==> config.mk <==
export PLATFORM = asap7
export DESIGN_NAME = cps2_sync_conditioner
export DESIGN_NICKNAME = d
export VERILOG_FILES = /design/src/rtl/cps2_sync_conditioner.sv
export SDC_FILE = /design/constraint.sdc
export NUM_CORES = 1
export LEC_CHECK = 0
export ABC_AREA = 1
export BUFFER_PORTS_ARGS = -buffer_cell BUFx2_ASAP7_75t_R
export CAP_MARGIN = 25
export CORE_ASPECT_RATIO = 1.1
export CORE_MARGIN = 1.2
export CORE_UTILIZATION = 45
export CORNER = TC
export DETAILED_ROUTE_END_ITERATION = 7
export MAX_ROUTING_LAYER = M5
export RECOVER_POWER = 50
export SYNTH_ARGS = -nofsm -noshare
export SYNTH_HDL_FRONTEND = slang
export SYNTH_SLANG_ARGS = --single-unit
==> constraint.sdc <==
# times in ps, capacitances in fF
create_clock -name PCLK2x_i -period 830 [get_ports PCLK2x_i]
set_clock_uncertainty 5 [all_clocks]
set_input_delay 166 -clock PCLK2x_i [delete_from_list [all_inputs] [get_ports PCLK2x_i]]
set_output_delay 166 -clock PCLK2x_i [all_outputs]
set_load 1 [all_outputs]
==> src/rtl/cps2_sync_conditioner.sv <==
// rtl/cps2_sync_conditioner.sv - CPS2 sync deglitch, data alignment, line/frame measurement and lock FSM
//
// cps2_sync_filter: per-sync deglitcher.
//   clk_i, reset_i  clock / synchronous active-high reset
//   raw_i           raw active-low sync sample
//   filt_o          filtered sync (resets to 1)
//
// cps2_sync_conditioner: sits between the PCLK2x input latches and cps2_frontend.
//   PCLK2x_i, reset                 clock / synchronous active-high reset
//   R_i, G_i, B_i, F_i              latched pixel nibbles
//   HSYNC_i, VSYNC_i                latched raw syncs, active low
//   R_o, G_o, B_o, F_o              nibbles delayed by SYNC_FILT_LEN clocks
//   HSYNC_o, VSYNC_o                filtered syncs, same delay as the nibbles
//   hperiod_o                       clocks between the last two HSYNC falling edges
//   vlines_o                        HSYNC falling edges in the last complete frame
//   frame_strobe_o                  1-cycle pulse when vlines_o updates
//   sync_valid_o                    high while the lock FSM is in LOCKED (1 clock late)

module cps2_sync_filter #(
    parameter int LEN = 4
) (
    input  logic clk_i,
    input  logic reset_i,
    input  logic raw_i,
    output logic filt_o
);
    localparam logic [3:0] LAST = 4'(LEN - 1);

    logic       filt_q;
    logic [3:0] cnt_q;

    // cnt_q counts consecutive samples disagreeing with the filtered level;
    // the level flips on the LEN-th such sample.
    always_ff @(posedge clk_i) begin
        if (reset_i) begin
            filt_q <= 1'b1;
            cnt_q  <= '0;
        end else if (raw_i == filt_q) begin
            cnt_q <= '0;
        end else if (cnt_q == LAST) begin
            filt_q <= raw_i;
            cnt_q  <= '0;
        end else begin
            cnt_q <= cnt_q + 4'd1;
        end
    end

    assign filt_o = filt_q;
endmodule

module cps2_sync_conditioner #(
    parameter int SYNC_FILT_LEN = 4,
    parameter int HTOL          = 2,
    parameter int LOCK_LINES    = 16,
    parameter int HTIMEOUT      = 4000
) (
    input  logic        PCLK2x_i,
    input  logic        reset,
    input  logic [3:0]  R_i,
    input  logic [3:0]  G_i,
    input  logic [3:0]  B_i,
    input  logic [3:0]  F_i,
    input  logic        HSYNC_i,
    input  logic        VSYNC_i,
    output logic [3:0]  R_o,
    output logic [3:0]  G_o,
    output logic [3:0]  B_o,
    output logic [3:0]  F_o,
    output logic        HSYNC_o,
    output logic        VSYNC_o,
    output logic [11:0] hperiod_o,
    output logic [9:0]  vlines_o,
    output logic        frame_strobe_o,
    output logic        sync_valid_o
);
    localparam logic [11:0] HTOL_W    = 12'(HTOL);
    localparam logic [11:0] TMO_W     = 12'(HTIMEOUT);
    localparam logic [7:0]  LOCK_W    = 8'(LOCK_LINES);
    localparam logic [11:0] HCNT_MAX  = 12'hFFF;
    localparam logic [9:0]  LINE_MAX  = 10'h3FF;

    typedef enum logic [1:0] {ST_NOSYNC, ST_ACQUIRE, ST_LOCKED} state_t;

    state_t      state_q, state_d;
    logic [7:0]  match_q, match_d;
    logic [15:0] pipe_q [SYNC_FILT_LEN];
    logic        h_filt, v_filt, h_prev_q, v_prev_q;
    logic [11:0] h_cnt_q, hperiod_q, h_new, h_diff;
    logic [9:0]  line_cnt_q, vlines_q;
    logic        frame_seen_q, strobe_q, sync_valid_q;
    logic        h_edge, v_edge, timeout, h_take, in_tol;

    cps2_sync_filter #(.LEN(SYNC_FILT_LEN)) u_hfilt (
        .clk_i(PCLK2x_i), .reset_i(reset), .raw_i(HSYNC_i), .filt_o(h_filt)
    );
    cps2_sync_filter #(.LEN(SYNC_FILT_LEN)) u_vfilt (
        .clk_i(PCLK2x_i), .reset_i(reset), .raw_i(VSYNC_i), .filt_o(v_filt)
    );

    // Edge cycle = first cycle the filtered sync shows 0.
    assign h_edge  = h_prev_q & ~h_filt;
    assign v_edge  = v_prev_q & ~v_filt;
    assign timeout = (h_cnt_q == TMO_W);
    // A timeout swallows a coincident H edge entirely.
    assign h_take  = h_edge & ~timeout;
    assign h_new   = (h_cnt_q == HCNT_MAX) ? HCNT_MAX : h_cnt_q + 12'd1;
    assign h_diff  = (h_new >= hperiod_q) ? h_new - hperiod_q : hperiod_q - h_new;
    // hperiod 0 means no reference yet, so the first measured line is accepted.
    assign in_tol  = (hperiod_q == 12'd0) || (h_diff <= HTOL_W);

    always_comb begin
        state_d = state_q;
        match_d = match_q;
        if (timeout) begin
            state_d = ST_NOSYNC;
            match_d = '0;
        end else if (h_take) begin
            case (state_q)
                ST_NOSYNC: begin
                    state_d = ST_ACQUIRE;
                    match_d = '0;
                end
                ST_ACQUIRE: begin
                    if (in_tol) begin
                        match_d = match_q + 8'd1;
                        if (match_q + 8'd1 >= LOCK_W) state_d = ST_LOCKED;
                    end else begin
                        match_d = '0;
                    end
                end
                ST_LOCKED: begin
                    if (!in_tol) begin
                        state_d = ST_ACQUIRE;
                        match_d = '0;
                    end
                end
                default: begin
                    state_d = ST_NOSYNC;
                    match_d = '0;
                end
            endcase
        end
    end

    always_ff @(posedge PCLK2x_i) begin
        if (reset) begin
            state_q      <= ST_NOSYNC;
            match_q      <= '0;
            for (int i = 0; i < SYNC_FILT_LEN; i++) pipe_q[i] <= '0;
            h_prev_q     <= 1'b1;
            v_prev_q     <= 1'b1;
            h_cnt_q      <= '0;
            hperiod_q    <= '0;
            line_cnt_q   <= '0;
            vlines_q     <= '0;
            frame_seen_q <= 1'b0;
            strobe_q     <= 1'b0;
            sync_valid_q <= 1'b0;
        end else begin
            state_q  <= state_d;
            match_q  <= match_d;
            pipe_q[0] <= {R_i, G_i, B_i, F_i};
            for (int i = 1; i < SYNC_FILT_LEN; i++) pipe_q[i] <= pipe_q[i-1];
            h_prev_q <= h_filt;
            v_prev_q <= v_filt;

            if (h_take)                  h_cnt_q <= '0;
            else if (h_cnt_q != HCNT_MAX) h_cnt_q <= h_cnt_q + 12'd1;

            if (timeout)                                hperiod_q <= '0;
            else if (h_take && state_q != ST_NOSYNC)    hperiod_q <= h_new;

            // The H edge coincident with a V edge opens the new frame.
            if (v_edge) begin
                vlines_q     <= frame_seen_q ? line_cnt_q : 10'd0;
                frame_seen_q <= 1'b1;
                line_cnt_q   <= {9'd0, h_take};
            end else if (h_take && line_cnt_q != LINE_MAX) begin
                line_cnt_q <= line_cnt_q + 10'd1;
            end

            strobe_q     <= v_edge;
            sync_valid_q <= (state_q == ST_LOCKED);
        end
    end

    assign {R_o, G_o, B_o, F_o} = pipe_q[SYNC_FILT_LEN-1];
    assign HSYNC_o        = h_filt;
    assign VSYNC_o        = v_filt;
    assign hperiod_o      = hperiod_q;
    assign vlines_o       = vlines_q;
    assign frame_strobe_o = strobe_q;
    assign sync_valid_o   = sync_valid_q;
endmodule

# Yosys cells after proc, flatten, opt, wreduce, memory -nomap -nowiden

Memory sizes are Yosys's and may differ from the RTL's.
Cells that the tools add are included.

Register bits after elaboration: 69
RAM bits: 64
Input bits: 20
Output and inout port bits: 42
Logic and storage cells: 87
Memories: 1

Memories:

| name   | depth | width | rd ports | clocked after memory_dff | write ports | line | text |
|---|---|---|---|---|---|---|---|
| pipe_q | 4     | 16    | 4        | 0                        | 4           | 86   | `logic [15:0] pipe_q [SYNC_FILT_LEN];` |

$add $sub $neg: 7
Order comparisons: 3
Equality and inequality tests: 13
Multiplexer cells: 19
Bitwise gates (word level): 12
Reductions and logical operators: 16

Operators with widths:

| operator                                                                            | count |
|---|---|
| 16-bit 2-to-1 mux                                                                   | 4 |
| 12-bit == test, second input constant                                               | 2 |
| 12-bit 2-to-1 mux                                                                   | 2 |
| 12-bit subtractor                                                                   | 2 |
| 8-bit 2-to-1 mux                                                                    | 2 |
| 8-bit one-hot mux with 2 select lines                                               | 1 |
| 12-bit by 1-bit adder with 12-bit output, second input constant                     | 1 |
| 12-bit greater-or-equal comparator                                                  | 1 |
| 12-bit by 2-bit less-or-equal comparator with 1-bit output, second input constant   | 1 |
| 12-bit zero test                                                                    | 1 |
| 12-bit inequality test, second input constant                                       | 1 |
| 10-bit by 1-bit adder with 10-bit output, second input constant                     | 1 |
| 10-bit 2-to-1 mux                                                                   | 1 |
| 10-bit inequality test, second input constant                                       | 1 |
| 4-bit by 1-bit adder with 4-bit output, second input constant                       | 2 |
| 8-bit by 1-bit adder with 8-bit output, second input constant                       | 1 |
| 4-bit by 2-bit == test with 1-bit output, second input constant                     | 2 |
| 8-bit by 5-bit greater-or-equal comparator with 1-bit output, second input constant | 1 |
| 2-bit 2-to-1 mux                                                                    | 3 |
| 2-bit inequality test, second input constant                                        | 3 |
| 2-bit one-hot mux with 3 select lines                                               | 1 |
| 2-bit AND reduction                                                                 | 3 |
| 2-bit OR reduction                                                                  | 3 |
| 3-bit OR reduction                                                                  | 2 |
| other kinds (12)                                                                    | 28 |

# Depth between registers and ports, before layout

Depth in word-level cells: 8
Mapped depth: 25
Mapped depth without buffers: 23

# Hierarchy

From an unflattened synthesis, not the netlist that was laid out.

Cells, all modules: 844
Area total of the unflattened synthesis: 105.063 µm²

Modules (own cells, without submodules):

| module                | times used | cells each | area an instance (µm²) | seq. area each (µm²) |
|---|---|---|---|---|
| cps2_sync_conditioner | 1          | 786        | 97.278                 | 35.867 |
| cps2_sync_filter      | 2          | 29         | 3.893                  | 1.458 |

# Worst setup path before layout

OpenSTA, ideal clock, no wires.

Path kind: register to register
Start: register h_cnt_q[4]
End: register match_q[0]
Setup time: 19.3 ps
Arrival time: 611.1 ps
Data required time: 805.7 ps
Path slack: 194.5 ps
Stages on the path, launching flop included: 24
Buffers on the path: 2
Period minus slack after synthesis: 635.5 ps
Cells stage by stage: DFFHQNx1 > NOR2x1 > NAND2x1 > NOR2x2 > NAND2x2 > OAI21x1 > XOR2x2 > INVx2 > NOR2x2 > NAND2x2 > OAI21x1 > NOR2x2 > BUFx6f > INVx1 > NOR2x1 > OAI21x1 > OAI21x1 > NOR2x1 > NAND2x1 > OAI21x1 > AOI21x1 > BUFx6f > NAND2x1 > AND3x4

Cells in the longest elaborated chain, start to end: 8
Elaborated cells between the ends (all ways): 17
Classes of those cells: add/sub (3); order compare (2); eq/ne (3); mux (4); bitwise (2); reduce/logical (3)

Ends and longest elaborated chain:

| element                                                                      | line | text |
|---|---|---|
| from (decl)                                                                  | 88   | `logic [11:0] h_cnt_q, hperiod_q, h_new, h_diff;` |
| from (signal assigned)                                                       | 168  | `else if (h_cnt_q != HCNT_MAX) h_cnt_q <= h_cnt_q + 12'd1;` |
| 12-bit by 1-bit adder with 12-bit output or 12-bit == test (tied branches)   | 106  | `assign h_new = (h_cnt_q == HCNT_MAX) ? HCNT_MAX : h_cnt_q + 12'd1;` |
| 12-bit 2-to-1 mux                                                            | 106  |  |
| 12-bit subtractor or 12-bit greater-or-equal comparator (tied branches)      | 107  | `assign h_diff = (h_new >= hperiod_q) ? h_new - hperiod_q : hperiod_q - h_new;` |
| 12-bit 2-to-1 mux                                                            | 107  |  |
| 12-bit by 2-bit less-or-equal comparator with 1-bit output                   | 109  | `assign in_tol = (hperiod_q == 12'd0) \|\| (h_diff <= HTOL_W);` |
| 1-bit logical OR                                                             | 109  |  |
| 8-bit 2-to-1 mux or 2-bit inequality test (tied branches)                    | --   |  |
| 8-bit one-hot mux with 2 select lines or 2-bit AND reduction (tied branches) | --   |  |
| to (signal assigned)                                                         | 161  | `match_q <= match_d;` |
| to (decl)                                                                    | 85   | `logic [7:0] match_q, match_d;` |

Several ways; a longest one is shown, not always the timed one.
A chain may end at the register's enable or synchronous reset.

# Worst setup path after layout

Start: register h_cnt_q[0]
End: register state_q[1]

Cells in the longest elaborated chain, start to end: 8
Elaborated cells between the ends (all ways): 16
Classes of those cells: add/sub (3); order compare (2); eq/ne (4); mux (2); bitwise (2); reduce/logical (3)

Ends and longest elaborated chain:

| element                                                                    | line | text |
|---|---|---|
| 12-bit by 1-bit adder with 12-bit output or 12-bit == test (tied branches) | 106  |  |
| 12-bit 2-to-1 mux                                                          | 106  |  |
| 12-bit subtractor or 12-bit greater-or-equal comparator (tied branches)    | 107  |  |
| 12-bit 2-to-1 mux                                                          | 107  |  |
| 12-bit by 2-bit less-or-equal comparator with 1-bit output                 | 109  |  |
| 1-bit logical OR                                                           | 109  |  |
| 2-bit inequality test (no source line)                                     | --   |  |
| 4-bit AND reduction (no source line)                                       | --   |  |
| to (signal assigned)                                                       | 160  | `state_q <= state_d;` |
| to (decl)                                                                  | 84   | `state_t state_q, state_d;` |

Several ways; a longest one is shown, not always the timed one.

==> metrics <==
status finished clean; routed vias/inst 6.31; Root Driver BUFx4; Rows 57; clock share of power 45.3%; IO Pins 62; First-pass DRT Iterations 4; vias in the first global route 6270; DR vias 6346; Clk Latency, worst-skew pair 85 ps; clock buffer count from CTS 17; final-stage net count 899; count of final hold-check violations 0; global-route wire length before repair 3.02 mm; largest net degree at the start of global routing 53; HPWL Detailed 1.46 mm; switching share of power 28.9%; Hold Crit Depth 1; Critical Path Start Type flip-flop; Worst R2R Start h_cnt_q[0]; worst-path cell chain NOR2x2 > NAND2x2 > NOR2x2 > NAND2x2 > OAI21x1 > XOR2x2 > INVx2 > NOR2x2 > NAND2x2 > OAI21x1 > BUFx3 > NOR3x1 > OAI21x1 > NAND2x1 > NAND2x1 > NOR2x1 > NAND2x1 > OAI21x1 > AOI21x1 > INVx1 > NAND2x1 > AOI21x1; DRT iter0 DRCs 110; DR WL M4 97 um; top post-synthesis cells by area DFFHQNx1 (38%), NOR2x1 (11%), AOI21x1 (7.9%), OAI21x1 (6.3%), NAND2x1 (6.1%); Final setup violation count 0; Syn Inst Count 818; fin crit share 90.6%; Critical Path Fanout Max 17; Worst-Margin Slew 313 ps; fin area 115 sq um; R2R setup slack 78 ps; GRT overflow 0; Cell Pwr Density 3940 nW/um^2; Worst Min Path Start pipe_q[2][10]; Max Slew Vio Count 0; Pleak 107 nW; Synth cell types 30; Crit path largest cell delay 78 ps; gr usage total 9.88%; Die Y 18.2 um; WS Path Type flip-flop to flip-flop; sequential-to-total area share from yosys stat 38.0%; post-route setup slack 78.3 ps; Hold Slack 36.5 ps; Mapped Area 102 sq um; Die Wd 16.8 um; WL final 1.82 mm; Antenna Nets Post-Route 0; Hold Path Sink pipe_q[3][10]; switching power 0.000132 W; setup repair bufs after CTS 0; DRC Markers 0; CTS tree done; top sig layer M5; RD Place Congestion 0.634; H-tree levels 4; Peak Freq 1330 MHz; hold buffer count at cts 0; layout cell share with drive strength beyond 1 22.4%; CP Buf/Inv Count 3; Setup Slack @ Placement 84.0 ps; routed len/inst 1.81 um; Slew headroom 2.19%; PortBufs 61; Final Power 0.000455 W; Critical Path AT 823 ps; post-CTS resize count 0; max-cap violation count 0; Layout area overhead 13.0%; #FFs+latches synth 133; Comb power frac 11.7%; die area 305 sq um; placed inst area 108 sq um; Core Area 220 sq um; Synth Net Count 838; RSZ-0062 raised after global routing false; Worst VDD drop 0.00173 V; M3 wire len 911 um; Ys Warns 1; Antenna Cells 0; Critical R2R Capture state_q[1]; starting density of the core 46.4%; Seq pwr share 43.0%; Fin Setup TNS 0 ps; # clock sinks 133; Tmin final 752 ps; kind of cell adding the most delay to the critical path simple AND/OR/NAND/NOR gates; Synth Area per Inst 0.125 sq um; internal power 0.000323 W; hold crit path type flip-flop to flip-flop; register clock-pin slew on the reported worst setup and hold paths 19 ps; Required @ worst endpoint 901 ps; Worst setup EP type flip-flop; Max clock buf depth 2; cell accounting for the most synthesized area DFFHQNx1; top-area cell type share of the netlist area 38.0%; Slowest-stage cell, CP DFFHQNx1; wire length on M2 743 um; worst r2r path cells 22
## power groups by stage
stage               combinational, W  sequential, W  clock, W
floorplan                  0.0000478       0.000202         0
global placement           0.0000529       0.000202         0
detailed placement         0.0000533       0.000202         0
CTS                        0.0000534       0.000196  0.000209
global route               0.0000562       0.000196  0.000215
finish                     0.0000532       0.000196  0.000206
## final cells by class
type,count,area [sq um]
Inverter,133,5.83
Timing Repair Buffer,65,4.77
Clock buffer,18,3.81
Clock inverter,14,3.37
Fill cell,1180,105
Sequential cell,133,38.8
Multi-Input combinational cell,529,55.6
Tap cell,114,3.32
## registers in the layout, summed over array words and instances (netlist names)
name	cells
frame_seen_q	1
frame_strobe_o	1
h_cnt_q	12
h_prev_q	1
hperiod_o	12
line_cnt_q	10
match_q	8
pipe_q	64
state_q	2
sync_valid_o	1
u_hfilt.cnt_q	4
u_hfilt.filt_o	1
u_vfilt.cnt_q	4
u_vfilt.filt_o	1
v_prev_q	1
vlines_o	10
## cell usage after synthesis
master,n
AND2x2,33
AND3x1,29
AND3x4,1
AND4x1,3
AND5x1,2
AO21x1,23
AO32x1,11
AOI211x1,3
AOI21x1,69
BUFx2,17
BUFx3,1
BUFx4f,3
BUFx6f,2
DFFHQNx1,133
INVx1,132
INVx2,1
MAJx2,1
NAND2x1,71
NAND2x2,4
NAND3x1,11
NOR2x1,127
NOR2x2,5
NOR3x1,16
OA21x2,30
OAI21x1,55
OR2x2,3
OR3x1,4
OR4x1,1
OR5x1,2
XOR2x2,25
## worst max-delay path by stage
stage	start	end	slack [ps]	depth (start not counted)
2_1_floorplan	h_cnt_q[4]	match_q[0]	195	23
3_3_place_gp	h_cnt_q[0]	state_q[1]	104	22
3_5_place_dp	h_cnt_q[0]	state_q[1]	84	22
4_1_cts	h_cnt_q[0]	state_q[1]	80	22
5_1_grt	h_cnt_q[0]	state_q[1]	48	22
6_report	h_cnt_q[0]	state_q[1]	78	22
## layer usage
metal | vias to the layer above | GRT usage (%)
M1 | 2729 | -
M2 | 3364 | 16.6
M3 | 199 | 15.5
M4 | 54 | 2.21
M5 | 0 | 2.55
M6 | 0 | -
M7 | - | -
## metrics by stage
stage / utilization [%] / std cells
CTS: 52.4 / 1006
detailed placement: 49.2 / 974
global placement: 49.2 / 974
finish: 52.4 / 1006
global route: 52.4 / 1006
floorplan: - / 818
## cells by family (layout without fill, tap and decap cells)
group	Yosys count	after routing	synth area share [%]
AND/OR/NAND/NOR	312	312	29.4
AO/OA/AOI/OAI	191	191	20.9
buffers and inverters	156	230	7.64
flip-flops	133	133	38.0
XOR/XNOR	25	25	3.93
adder cells (fa/ha/maj)	1	1	0.128
## cells in the final DEF, fill, tap and decap left out, types with 3 or more instances in the layout
master          n
DFFHQNx1      133
INVx1         132
NOR2x1        127
NAND2x1        71
AOI21x1        69
BUFx2          63
OAI21x1        55
AND2x2         33
OA21x2         30
AND3x1         29
XOR2x2         25
AO21x1         23
NOR3x1         16
BUFx10         16
AO32x1         11
NAND3x1        11
NOR2x2          5
OR3x1           4
NAND2x2         4
CKINVDCx5p33    4
AND4x1          3
OR2x2           3
AOI211x1        3
INVx8           3
Power figures use the tool's default switching activity.
